## config.mk

```make
export PLATFORM = asap7
export DESIGN_NAME = sha1_wb_arbiter
export DESIGN_NICKNAME = d
export VERILOG_FILES = /design/src/rtl/sha1_wb_arbiter.sv
export SDC_FILE = /design/constraint.sdc
export NUM_CORES = 1
export LEC_CHECK = 0
export ABC_AREA = 1
export BUFFER_PORTS_ARGS = -buffer_cell BUFx2_ASAP7_75t_R
export CORE_MARGIN = 1.2
export CORE_UTILIZATION = 53
export CORNER = BC
export CTS_CLUSTER_DIAMETER = 40
export DETAILED_ROUTE_END_ITERATION = 10
export HOLD_SLACK_MARGIN = 2.0
export PLACE_DENSITY = 0.84
export RECOVER_POWER = 100
export SLEW_MARGIN = 5
export SYNTH_ARGS = -nofsm -noshare
export SYNTH_HDL_FRONTEND = slang
export SYNTH_SLANG_ARGS = --single-unit
```

## constraint.sdc

```tcl
# times in ps, capacitances in fF
create_clock -name wb_clk_i -period 490 [get_ports wb_clk_i]
set_clock_uncertainty 15 [all_clocks]
set_input_delay 0 -clock wb_clk_i [delete_from_list [all_inputs] [get_ports wb_clk_i]]
set_output_delay 0 -clock wb_clk_i [all_outputs]
set_load 2 [all_outputs]
```

## src/rtl/sha1_wb_arbiter.sv

```systemverilog
`default_nettype none
// sha1_wb_arbiter: two-master Wishbone arbiter in front of a SHA1 engine, with
// session locking, lock timeout and an engine-ack watchdog.
module sha1_wb_arbiter #(
  parameter logic [31:0] BASE_ADDRESS = 32'h30000024,
  parameter logic [15:0] LOCK_TIMEOUT = 16'd4096
) (
  input  logic        wb_clk_i,
  input  logic        reset,
  input  logic        m0_stb_i,
  input  logic        m0_cyc_i,
  input  logic        m0_we_i,
  input  logic [3:0]  m0_sel_i,
  input  logic [31:0] m0_adr_i,
  input  logic [31:0] m0_dat_i,
  output logic        m0_ack_o,
  output logic [31:0] m0_dat_o,
  input  logic        m1_stb_i,
  input  logic        m1_cyc_i,
  input  logic        m1_we_i,
  input  logic [3:0]  m1_sel_i,
  input  logic [31:0] m1_adr_i,
  input  logic [31:0] m1_dat_i,
  output logic        m1_ack_o,
  output logic [31:0] m1_dat_o,
  output logic        s_stb_o,
  output logic        s_cyc_o,
  output logic        s_we_o,
  output logic [3:0]  s_sel_o,
  output logic [31:0] s_adr_o,
  output logic [31:0] s_dat_o,
  input  logic        s_ack_i,
  input  logic [31:0] s_dat_i,
  output logic        locked_o,
  output logic        owner_o,
  output logic        timeout_o
);

  localparam logic [31:0] LOCAL_DATA = 32'hfffffff0;
  localparam logic [31:0] WDOG_DATA  = 32'hdeaddead;
  localparam logic [3:0]  WDOG_LAST  = 4'd15;
  localparam logic [2:0]  W_CTRL     = 3'd2;
  localparam logic [2:0]  W_BLOCK    = 3'd3;
  localparam logic [2:0]  W_DIGEST   = 3'd4;

  typedef enum logic [1:0] {
    IDLE  = 2'd0,
    FWD   = 2'd1,
    LOCAL = 2'd2,
    GAP   = 2'd3
  } state_t;

  state_t      state;
  logic        grant;
  logic        prio;
  logic        locked;
  logic        owner;
  logic        timeout;
  logic [2:0]  rd_cnt;
  logic [15:0] idle_cnt;
  logic [3:0]  wd_cnt;
  logic        stb;
  logic        cyc;
  logic        we;
  logic [3:0]  sel;
  logic [31:0] adr;
  logic [31:0] dat;

  function automatic logic in_window(input logic [31:0] a);
    in_window = (a >= BASE_ADDRESS) && ((a - BASE_ADDRESS) <= 32'h14);
  endfunction

  function automatic logic [2:0] word_of(input logic [31:0] a);
    word_of = 3'((a - BASE_ADDRESS) >> 2);
  endfunction

  logic        req0;
  logic        req1;
  logic        want;
  logic        pick;
  logic [2:0]  pick_word;
  logic        denied;

  assign req0 = m0_stb_i & m0_cyc_i & in_window(m0_adr_i);
  assign req1 = m1_stb_i & m1_cyc_i & in_window(m1_adr_i);
  assign want = req0 | req1;
  // On contention the master not served last wins.
  assign pick      = (req0 & req1) ? prio : req1;
  assign pick_word = pick ? word_of(m1_adr_i) : word_of(m0_adr_i);
  assign denied    = locked & (pick != owner) &
                     ((pick_word == W_CTRL) | (pick_word == W_BLOCK) | (pick_word == W_DIGEST));

  logic        wd_fire;
  logic        fwd_reply;
  logic        reply;
  logic [31:0] reply_data;

  assign wd_fire   = (state == FWD) & ~s_ack_i & (wd_cnt == WDOG_LAST);
  assign fwd_reply = (state == FWD) & (s_ack_i | wd_fire);
  assign reply     = fwd_reply | (state == LOCAL);

  always_comb begin
    reply_data = 32'h0;
    if (state == FWD)
      reply_data = wd_fire ? WDOG_DATA : s_dat_i;
    else if (state == LOCAL)
      reply_data = LOCAL_DATA;
  end

  // A master that dropped its strobe mid-transfer simply never sees the ack.
  assign m0_ack_o = reply & ~grant & m0_stb_i & m0_cyc_i;
  assign m1_ack_o = reply &  grant & m1_stb_i & m1_cyc_i;
  assign m0_dat_o = ~grant ? reply_data : 32'h0;
  assign m1_dat_o =  grant ? reply_data : 32'h0;

  logic [2:0]  s_word;
  logic        engine_ack;
  logic        owner_ack;
  logic        acquire;
  logic        rel_write;
  logic        digest_read;
  logic        idle_expire;
  logic        release_now;

  assign s_word      = word_of(adr);
  assign engine_ack  = (state == FWD) & s_ack_i;
  assign owner_ack   = locked & (grant == owner) & fwd_reply;
  assign acquire     = engine_ack & ~locked & we &
                       ((s_word == W_BLOCK) | ((s_word == W_CTRL) & dat[0]));
  assign rel_write   = engine_ack & locked & (grant == owner) & we &
                       (s_word == W_CTRL) & ~dat[0];
  assign digest_read = engine_ack & locked & (grant == owner) & ~we &
                       (s_word == W_DIGEST) & (s_dat_i != LOCAL_DATA);
  assign idle_expire = locked & ~owner_ack & (idle_cnt == LOCK_TIMEOUT - 16'd1);
  assign release_now = rel_write | (digest_read & (rd_cnt == 3'd4)) | idle_expire;

  always_ff @(posedge wb_clk_i) begin
    if (reset) begin
      state    <= IDLE;
      grant    <= 1'b0;
      prio     <= 1'b0;
      locked   <= 1'b0;
      owner    <= 1'b0;
      timeout  <= 1'b0;
      rd_cnt   <= 3'd0;
      idle_cnt <= 16'd0;
      wd_cnt   <= 4'd0;
      stb      <= 1'b0;
      cyc      <= 1'b0;
      we       <= 1'b0;
      sel      <= 4'h0;
      adr      <= 32'h0;
      dat      <= 32'h0;
    end else begin
      timeout <= 1'b0;

      case (state)
        IDLE: begin
          if (want) begin
            grant <= pick;
            prio  <= ~pick;
            if (denied) begin
              state <= LOCAL;
            end else begin
              state  <= FWD;
              wd_cnt <= 4'd0;
              stb    <= 1'b1;
              cyc    <= 1'b1;
              we     <= pick ? m1_we_i  : m0_we_i;
              sel    <= pick ? m1_sel_i : m0_sel_i;
              adr    <= pick ? m1_adr_i : m0_adr_i;
              dat    <= pick ? m1_dat_i : m0_dat_i;
            end
          end
        end
        FWD: begin
          if (s_ack_i | wd_fire) begin
            state <= GAP;
            stb   <= 1'b0;
            cyc   <= 1'b0;
            we    <= 1'b0;
          end else begin
            wd_cnt <= wd_cnt + 4'd1;
          end
        end
        LOCAL:   state <= GAP;
        GAP:     state <= IDLE;
        default: state <= IDLE;
      endcase

      // Release always wins; a new owner can only take the lock on a later transfer.
      if (release_now) begin
        locked   <= 1'b0;
        rd_cnt   <= 3'd0;
        idle_cnt <= 16'd0;
        timeout  <= idle_expire;
      end else if (acquire) begin
        locked   <= 1'b1;
        owner    <= grant;
        rd_cnt   <= 3'd0;
        idle_cnt <= 16'd0;
      end else if (locked) begin
        if (digest_read)
          rd_cnt <= rd_cnt + 3'd1;
        idle_cnt <= owner_ack ? 16'd0 : idle_cnt + 16'd1;
      end
    end
  end

  assign s_stb_o   = stb;
  assign s_cyc_o   = cyc;
  assign s_we_o    = we;
  assign s_sel_o   = sel;
  assign s_adr_o   = adr;
  assign s_dat_o   = dat;
  assign locked_o  = locked;
  assign owner_o   = owner;
  assign timeout_o = timeout;

endmodule
`default_nettype wire

```

==> flow_summary_export.csv, run 1 <==
group,metric,value,unit
timing,rsz0062_at_grt,"no",
floorplanning,die_w,17.39,µm
power,combPwrFrac,24.6,%
placement,port_buffers,316,
route,viasPerCell,6.696,
timing,hold_violations,0,
setup_path,path_max_fanout,22,
floorplanning,die_area,302.6,µm²
timing,final.period_utilization,91.02,%
power,seqPwrFrac,47.1,%
timing,setup-tns-final,0,ps
setup_path,cp.arrival,475,ps
power,intPower,446.4,µW
cells_and_area,n_antenna_cell,0,
route,wl_m3,1.699,mm
route,drtIter0Drc,222,
min_path,holdPathEnd,"s_adr_o[3]",
cells_and_area,utilization,73.89,%
clock_tree,clkTransAtPathRegs,23,ps
synth,yosysWarnings,1,
placement,gp_congestion,0.5875,
global_routing,overflow,0,
setup_path,r2r-end,"s_dat_o[7]",
power,clkPwrFrac,28.3,%
floorplanning,die_y,17.39,µm
placement,dp_cells,1480,
route,drc_errors,0,
setup_path,worstReg2RegStart,"prio",
cells_and_area,area_growth,34.75,%
clock_tree,cts.sinks,100,
setup_path,reg2reg_depth,20,
synth,syn_nets,1274,
timing,timing.final.max_slew_violations,0,
global_routing,grt_pass1_vias,11170,
global_routing,grt_pass1_wl,5.368,mm
setup_path,cp-end-kind,"register",
min_path,min_path_type,"in2reg",
synth,synth_area_per_cell,0.1086,µm²
synth,yosysTopAreaCell,"DFFHQNx1",
cells_and_area,stdcell_count,1719,
floorplanning,core,217.3,µm²
cells_and_area,fillers,1092,
clock_tree,htreeDepth,3,
setup_path,cp-start-kind,"input port",
clock_tree,cts_root_buf,"BUFx4",
floorplanning,pin_count,317,
setup_path,worstSetupPathType,"in2reg",
synth,synth-async-reset-ratio,0,%
timing,tightestPinTransition,172.6,ps
outcome,outcome,"finished clean",
power,switchingPower,201.8,µW
setup_path,regToRegSetupSlack,66,ps
global_routing,track_usage,13.54,%
flow_run,drv_cap,0,
cells_and_area,finalNetCount,1783,
synth,synthCells,1097,
synth,syn_area,119.2,µm²
floorplanning,start_util,54.84,%
route,route.m4.wl,371,µm
route,wl_per_cell,2.013,µm
power,power_density,4038,mW/mm²
synth,yosys-top-cells-count,"193 x INVx1, 103 x AND3x1, 100 x DFFHQNx1",
timing,fmax,2242,MHz
clock_tree,cts_tree,"built",
power,swShare,31.13,%
min_path,holdPathStages,7,
synth,yosysSeqAreaShare,24.47,%
placement,hpwlAfterDp,2.510,mm
synth,synth_top_area_share,24.47,%
timing,setup_viol,0,
clock_tree,cts_made_buffers,9,
setup_path,critPathRequiredTime,519,ps
timing,relSlewSlack,46.06,%
route,dr.pass1.iters,4,
clock_tree,cts_setup_buffers,0,
power,ir_drop,2641,µV
synth,ys_seq_elements,100,
global_routing,grt_max_degree,41,
clock_tree,clk_path_buf_depth,2,
timing,period_minus_slack,446.0,ps
route,antenna_left,0,
cells_and_area,drive_gt1_share,44.88,%
synth,synth.most_common_cell,"INVx1",
power,total_leakage_power,101.7,nW
route,vias,11510,
min_path,worst_hold_startpoint,"m1_adr_i[3]",
route,drt-total-wl,3.461,mm
synth,synth_cell_types,34,
synth,ys_top_cells_by_area,"DFFHQNx1 24%, AND3x1 7.6%, INVx1 7.1%, NOR2x1 7.0%, OAI21x1 7.0%",
clock_tree,clk_latency,52,ps
synth,ys.flop_type,"DFFHQNx1",
route,m2_length,1.089,mm
floorplanning,rows,54,
[layout by cell type, fill, tap and decap left out, types with 13 or more instances in the layout]
| cell type | synthesis | layout |
|---|---|---|
| BUFx2 | 39 | 540 |
| INVx1 | 193 | 193 |
| AND3x1 | 103 | 103 |
| DFFHQNx1 | 100 | 100 |
| NOR2x1 | 96 | 97 |
| NAND2x1 | 95 | 96 |
| AND2x2 | 80 | 80 |
| AO21x1 | 77 | 77 |
| OAI21x1 | 72 | 72 |
| AOI21x1 | 66 | 66 |
| NAND3x1 | 28 | 28 |
| OA21x2 | 23 | 23 |
| AND4x1 | 18 | 18 |
| XOR2x2 | 13 | 13 |
[how the worst max path moves through the flow]
| stage | end | slack (ps) | start | cells after the start |
|---|---|---|---|---|
| 2_1_floorplan | s_adr_o[28] | 126 | m0_adr_i[2] | 22 |
| 3_3_place_gp | s_adr_o[16] | 63 | m0_adr_i[3] | 20 |
| 3_5_place_dp | s_adr_o[18] | 55 | m0_adr_i[3] | 20 |
| 4_1_cts | s_dat_o[19] | 73 | m0_adr_i[3] | 25 |
| 5_1_grt | s_dat_o[19] | 28 | m0_adr_i[3] | 25 |
| 6_report | s_dat_o[7] | 44 | m0_adr_i[3] | 25 |
[logic make-up (layout without fill, tap and decap cells)]
kind of cell / Yosys count / in the layout / synth area share (%)
AO/OA/AOI/OAI: 251 / 251 / 22.67
XOR/XNOR: 19 / 19 / 2.557
flip-flops: 100 / 100 / 24.47
AND/OR/NAND/NOR: 479 / 479 / 39.39
buffers and inverters: 248 / 762 / 10.91
[flip-flops by register name, indices dropped and copies added, names as in the netlist]
| name | flops |
|---|---|
| idle_cnt | 16 |
| s_sel_o | 4 |
| rd_cnt | 3 |
| state | 2 |
| owner_o | 1 |
| grant | 1 |
| prio | 1 |
| wd_cnt | 4 |
| s_adr_o | 32 |
| s_we_o | 1 |
| s_dat_o | 32 |
| timeout_o | 1 |
| locked_o | 1 |
| s_cyc_o | 1 |
[power by group through the flow]
stage	Combinational [mW]	Clock (mW)	Sequential (mW)
3_3_place_gp	0.125	0	0.318
5_1_grt	0.166	0.191	0.305
3_5_place_dp	0.126	0	0.318
6_report	0.159	0.184	0.305
2_1_floorplan	0.0788	0	0.318
4_1_cts	0.157	0.181	0.305
[cell type report]
class,count,area [µm²],area share [%]
clock buffers,10,1.035,0.6447
clock inverters,6,1.298,0.8081
inverters,196,8.631,5.375
multi-input cells,749,76.88,47.88
flip-flops and latches,100,29.16,18.16
well taps,108,3.149,1.961
repair buffers,550,40.42,25.17
[routing by layer]
metal / up-vias / GRT usage (%) / share of wire, %
M1: 4558 / - / -
M2: 5732 / 26.91 / 31
M3: 914 / 28.70 / 49
M4: 301 / 3.982 / 11
M5: 4 / 6.161 / 8.6
M6: 2 / 0 / 0
M7: - / 0 / 0
[repair_timing]
item / CTS / global route
endpoints found under the hold margin: 55 / 0
gates resized for setup: 0 / 0
hold buffers: 223 / 0
[worst max-delay path, stage by stage]
cell and delay (ps):
BUFx2 10, BUFx2 23, NOR2x2 14, AOI21x1 31, NOR2x1 36, INVx3 22, NOR3x2 18, NAND2x2 13
AO21x1 19, NAND2x1 14, NOR2x2 12, NAND2x2 18, NAND2x1 41, NAND2x2 8, BUFx2 17, NAND2x2 10
INVx1 8, OAI21x1 13, NAND2x2 13, NAND2x2 35, BUFx6f 33, OAI21x1 10, BUFx2 19, AOI21x1 9
BUFx2 15
[through the flow]
| step | worst slack [ps] | cell area, µm² | power [mW] | hold slack, ps |
|---|---|---|---|---|
| floorplan | 126.4 | 119.2 | 0.3967 | -1.821 |
| global placement | 63.00 | 142.1 | 0.4430 | 6.780 |
| detailed placement | 55.20 | 142.1 | 0.4439 | 6.569 |
| CTS | 73.31 | 160.7 | 0.6424 | 2.332 |
| global route | 27.77 | 160.6 | 0.6612 | 3.709 |
| finish | 43.98 | 160.6 | 0.6483 | 2.963 |
No activity file was read; power rests on OpenSTA's default activity.
==> inputs of run 2 (changes only) <==
RECOVER_POWER = default   (was 100)
==> run 2 against run 1 <==
Against the previous run:
- first-iteration DRC count is 2.3% lower
- global-route usage stayed put
- routed wire length stayed put
- maximum frequency is 5.8% higher
- worst setup slack better by 24 ps
- register-to-register slack better by 13 ps
- clock-buffer cell count stayed put
- combinational power hardly changed
- cell area hardly changed
- hold slack worse by 0.42 ps
==> flow_summary_export.csv, run 2 (synthesized netlist as in run 1, its figures left out) <==
group,metric,value,unit
placement,port_buffers,316,
power,ir_drop,2641,µV
route,antenna_left,0,
clock_tree,cts_tree,"built",
route,wl_per_cell,2.013,µm
power,total_leakage_power,101.8,nW
floorplanning,pin_count,317,
global_routing,grt_pass1_vias,11170,
flow_run,drv_cap,0,
global_routing,grt_max_degree,41,
cells_and_area,final_area,160.7,µm²
setup_path,cp-end-kind,"register",
timing,tightestPinTransition,174.5,ps
route,drc_errors,0,
route,vias,11570,
global_routing,overflow,0,
cells_and_area,finalNetCount,1783,
placement,postPlaceCellArea,142.1,µm²
timing,timing.final.max_slew_violations,0,
timing,holdWs,2.545,ps
clock_tree,clkTransAtPathRegs,23,ps
power,switchingPower,201.9,µW
route,dr.pass1.iters,6,
timing,hold_violations,0,
floorplanning,die_area,302.6,µm²
cells_and_area,seq_area,29.16,µm²
setup_path,r2r-end,"s_dat_o[7]",
global_routing,track_usage,13.54,%
setup_path,critPathRequiredTime,519,ps
timing,relSlewSlack,45.46,%
setup_path,crit_path_end,"s_dat_o[7]",
clock_tree,htreeDepth,3,
power,intPower,446.5,µW
placement,hpwlAfterDp,2.510,mm
timing,fmax,2372,MHz
clock_tree,clk_latency,52,ps
setup_path,regToRegSetupSlack,79,ps
timing,final.period_utilization,86.05,%
cells_and_area,drive_gt1_share,45.07,%
cells_and_area,fillers,1089,
setup_path,reg2reg_depth,20,
setup_path,cp-start-kind,"input port",
clock_tree,cts_setup_buffers,0,
timing,setup_viol,0,
clock_tree,cts_made_buffers,9,
power,combPwrFrac,24.6,%
setup_path,cp-startpoint,"m0_adr_i[3]",
timing,period_minus_slack,421.6,ps
floorplanning,die_w,17.39,µm
min_path,min_path_type,"in2reg",
clock_tree,cts_root_buf,"BUFx4",
cells_and_area,final_cell_mix,"539 x BUFx2, 192 x INVx1, 103 x AND3x1",
power,power,648.5,µW
route,drtIter0Drc,217,
outcome,outcome,"finished clean",
power,power_density,4035,mW/mm²
floorplanning,start_util,54.84,%
floorplanning,die_y,17.39,µm
setup_path,cp.arrival,451,ps
floorplanning,rows,54,
power,seqPwrFrac,47.0,%
cells_and_area,area_growth,34.87,%
setup_path,worstSetupPathType,"in2reg",
clock_tree,cts_resized,0,
power,swShare,31.14,%
cells_and_area,final_common_cell,"BUFx2",
timing,rsz0062_at_grt,"no",
route,viasPerCell,6.733,
placement,gp_congestion,0.5875,
setup_path,path_max_fanout,22,
route,drt-total-wl,3.461,mm
power,clkPwrFrac,28.3,%
global_routing,grt_pass1_wl,5.368,mm
setup_path,worstReg2RegStart,"prio",
timing,setup-tns-final,0,ps
floorplanning,core,217.3,µm²
clock_tree,cts.sinks,100,
cells_and_area,n_antenna_cell,0,
clock_tree,clk_path_buf_depth,2,
cells_and_area,multiInputGateArea,77.00,µm²
## run 2: cell types whose count changed in the layout (fill, tap and decap cells not counted)
cell / before / now
NOR2x1: 97 / 96
NAND2x2: 9 / 10
BUFx2: 540 / 539
NAND2x1: 96 / 95
INVx1: 193 / 192
BUFx3: 7 / 8
INVx2: 2 / 3
NOR2x2: 11 / 12
## run 2: worst min path at each step
stage / startpoint / to / slack, ps / cells after the start
after floorplan: s_dat_i[1] / m0_dat_o[1] / -2 / 1
after global placement: reset / wd_cnt[0] / 7 / 2
after detailed placement: reset / s_we_o / 7 / 2
after CTS: m1_adr_i[4] / s_adr_o[4] / 2 / 7
after global routing: m1_adr_i[3] / s_adr_o[3] / 4 / 7
final: m1_adr_i[3] / s_adr_o[3] / 3 / 7
## run 2: cell type report
class                           count  area share, %
Timing Repair Buffer              550          25.16
Multi-Input combinational cell    749          47.91
Clock buffer                       10         0.6441
Clock inverter                      6         0.8074
Sequential cell                   100          18.14
Inverter                          196          5.380
Tap cell                          108          1.960
## run 2: what timing repair did
| action | 4_1_cts | 5_1_grt |
|---|---|---|
| endpoints found under the hold margin | 55 | 0 |
| hold buffers | 223 | 0 |
| setup endpoints to repair | 0 | 0 |
## run 2: metal layers
layer	wire, µm	GRT usage [%]	share of wire (%)
M2	1095	26.91	32
M3	1703	28.70	49
M4	363	3.982	10
M5	298	6.161	8.6
M6	0	0	0
M7	0	0	0
## run 2: power by group through the flow
stage	clock (mW)	sequential, mW	combinational, mW
after floorplan	0	0.318	0.0788
after global placement	0	0.318	0.125
after global routing	0.191	0.305	0.166
after CTS	0.181	0.305	0.157
final	0.184	0.305	0.160
after detailed placement	0	0.318	0.126
## run 2: worst max-delay path, cell delays in order
cell,delay [ps]
BUFx2,10
BUFx2,23
NOR2x2,14
AOI21x1,34
NOR2x2,26
INVx3,19
NOR3x2,17
NAND2x2,13
AO21x1,19
NAND2x1,14
NOR2x2,12
NAND2x2,19
NAND2x2,28
NAND2x2,7
BUFx2,16
NAND2x2,10
INVx1,8
OAI21x1,13
NAND2x2,13
NAND2x2,35
BUFx6f,33
OAI21x1,10
BUFx2,19
AOI21x1,9
BUFx2,15
## run 2: through the flow
stage | utilization (%) | instances | setup WS, ps
after floorplan | - | 1097 | 126.4
after global placement | 65.41 | 1480 | 63.00
after detailed placement | 65.41 | 1480 | 55.20
after CTS | 73.96 | 1719 | 73.31
after global routing | 73.96 | 1719 | 52.32
final | 73.96 | 1719 | 68.35
==> inputs of run 3 (changes only) <==
--- a/config.mk
+++ b/config.mk
@@ -7,4 +7,5 @@
 export LEC_CHECK = 0
 export ABC_AREA = 1
+export ABC_CLOCK_PERIOD_IN_PS = 490
 export BUFFER_PORTS_ARGS = -buffer_cell BUFx2_ASAP7_75t_R
 export CORE_MARGIN = 1.2
==> constraint.sdc (replaced) <==
# times in ps, capacitances in fF
create_clock -name wb_clk_i -period 490 [get_ports wb_clk_i]
set_clock_uncertainty 15 [all_clocks]
set_input_delay 73.5 -clock wb_clk_i [delete_from_list [all_inputs] [get_ports wb_clk_i]]
set_output_delay 73.5 -clock wb_clk_i [all_outputs]
set_load 2 [all_outputs]
==> run 3 against run 2 <==
Against the previous run:
- non-clock buffer count decreased by 221
- combinational power decreased by 21%
- worst setup slack got worse by 14 ps
- clock-buffer cell count increased by 2
- maximum frequency decreased by 3.1%
- cell area decreased by 9.5%
- routed wire length decreased by 15%
==> flow_summary_export.csv, run 3 (synthesized netlist as in run 1, its figures left out) <==
group,metric,value,unit
outcome,outcome,"finished clean",
setup_path,crit_path_end,"s_adr_o[28]",
timing,final.period_utilization,88.83,%
timing,setup-tns-final,0,ps
placement,postPlaceCellArea,142.4,µm²
setup_path,reg2reg_depth,15,
setup_path,path_max_fanout,45,
cells_and_area,drive_gt1_share,36.33,%
floorplanning,die_w,17.39,µm
clock_tree,cts_resized,0,
power,swShare,28.36,%
setup_path,worstReg2RegStart,"state[1]",
cells_and_area,finalNetCount,1562,
route,wl_per_cell,1.967,µm
placement,hpwlAfterDp,2.516,mm
route,drc_errors,0,
placement,port_buffers,316,
power,clkPwrFrac,34.8,%
cells_and_area,final_area,145.4,µm²
clock_tree,postCtsHoldBufs,0,
timing,fmax,2298,MHz
setup_path,regToRegSetupSlack,105,ps
timing,rsz0062_at_grt,"no",
setup_path,cp.arrival,461,ps
clock_tree,clkTransAtPathRegs,23,ps
route,vias,10090,
route,viasPerCell,6.736,
cells_and_area,n_antenna_cell,0,
global_routing,track_usage,11.55,%
route,route.m4.wl,317,µm
cells_and_area,final_cell_mix,"316 x BUFx2, 192 x INVx1, 103 x AND3x1",
floorplanning,rows,54,
clock_tree,cts.sinks,100,
flow_run,drv_cap,0,
min_path,min_path_type,"reg2reg",
route,wl_m3,1.408,mm
route,dr.pass1.iters,4,
timing,setup_viol,0,
setup_path,cp-startpoint,"m0_adr_i[8]",
floorplanning,core,217.3,µm²
global_routing,grt_max_degree,49,
route,drtIter0Drc,197,
clock_tree,clk_path_buf_depth,2,
timing,relSlewSlack,42.02,%
power,switchingPower,187.3,µW
power,ir_drop,3884,µV
power,power_density,4544,mW/mm²
power,combPwrFrac,19.1,%
power,seqPwrFrac,46.2,%
route,drt-total-wl,2.947,mm
cells_and_area,final_common_cell,"BUFx2",
floorplanning,die_area,302.6,µm²
timing,tightestPinTransition,185.5,ps
setup_path,cp-start-kind,"input port",
timing,timing.final.max_slew_violations,0,
clock_tree,cts_root_buf,"BUFx4",
placement,gp_congestion,0.5882,
global_routing,overflow,0,
route,antenna_left,0,
setup_path,worstSetupPathType,"in2reg",
clock_tree,cts_setup_buffers,0,
global_routing,grt_pass1_wl,4.575,mm
floorplanning,start_util,54.84,%
floorplanning,pin_count,317,
clock_tree,htreeDepth,3,
route,m2_length,982,µm
clock_tree,cts_tree,"built",
power,power,660.7,µW
setup_path,critPathRequiredTime,516,ps
setup_path,cp-end-kind,"register",
global_routing,grt_pass1_vias,9497,
clock_tree,cts_made_buffers,9,
timing,hold_violations,0,
timing,period_minus_slack,435.2,ps
clock_tree,clk_latency,51,ps
floorplanning,die_y,17.39,µm
cells_and_area,fillers,1217,
setup_path,r2r-end,"idle_cnt[4]",
power,total_leakage_power,91.89,nW
cells_and_area,area_growth,22.00,%
power,intPower,473.2,µW
[run 3: worst min path at each step]
stage | cells after the start | slack [ps] | to | from
2_1_floorplan | 1 | 20 | s_adr_o[0] | s_adr_o[0]
3_3_place_gp | 1 | 21 | s_dat_o[17] | s_dat_o[17]
3_5_place_dp | 1 | 21 | s_dat_o[17] | s_dat_o[17]
4_1_cts | 1 | 22 | s_dat_o[15] | s_dat_o[15]
5_1_grt | 1 | 22 | s_dat_o[20] | s_dat_o[20]
6_report | 1 | 21 | s_dat_o[15] | s_dat_o[15]
[run 3: critical path: stages]
cell	delay, ps
BUFx2	20
NOR2x1	26
NAND2x1	24
NOR2x2	21
INVx3	17
NOR3x2	17
NAND2x2	12
AO21x1	18
NAND2x1	14
NOR2x2	12
NAND2x2	19
NAND2x2	26
AND2x2	19
NOR2x1	14
INVx2	10
NOR2x2	10
NAND2x2	14
NAND2x2	11
BUFx6f	23
INVx2	16
OA21x2	19
[run 3: per-stage QoR]
stage / hold slack [ps] / instances / setup slack, ps / util [%]
after floorplan: 20.13 / 1097 / 52.89 / -
after global placement: 20.84 / 1482 / 18.81 / 65.51
after detailed placement: 21.19 / 1482 / 12.80 / 65.51
after CTS: 21.60 / 1498 / 62.48 / 66.90
after global routing: 22.45 / 1498 / 45.27 / 66.90
final: 21.45 / 1498 / 54.75 / 66.90
[run 3: area by class of cell]
cell class	instances	area (µm²)	area share, %
clock buffers	12	1.910	1.314
clock inverters	4	1.108	0.7622
inverters	196	8.646	5.947
multi-input cells	749	77.00	52.96
flip-flops and latches	100	29.16	20.06
well taps	108	3.149	2.166
repair buffers	329	24.41	16.79
[run 3: per-layer routing]
layer,up-vias,GRT usage (%),part of all wire (%)
M1,4116,-,-
M5,0,4.755,8.1
M4,262,3.918,11
M2,5021,24.20,33
M7,-,0,0
M3,692,23.39,48
M6,0,0,0
[run 3: power by group through the flow]
stage	Combinational, mW	Sequential, mW	Clock, mW
after floorplan	0.0788	0.318	0
after global placement	0.125	0.318	0
after detailed placement	0.126	0.318	0
after CTS	0.126	0.305	0.231
after global routing	0.132	0.305	0.240
final	0.126	0.305	0.230
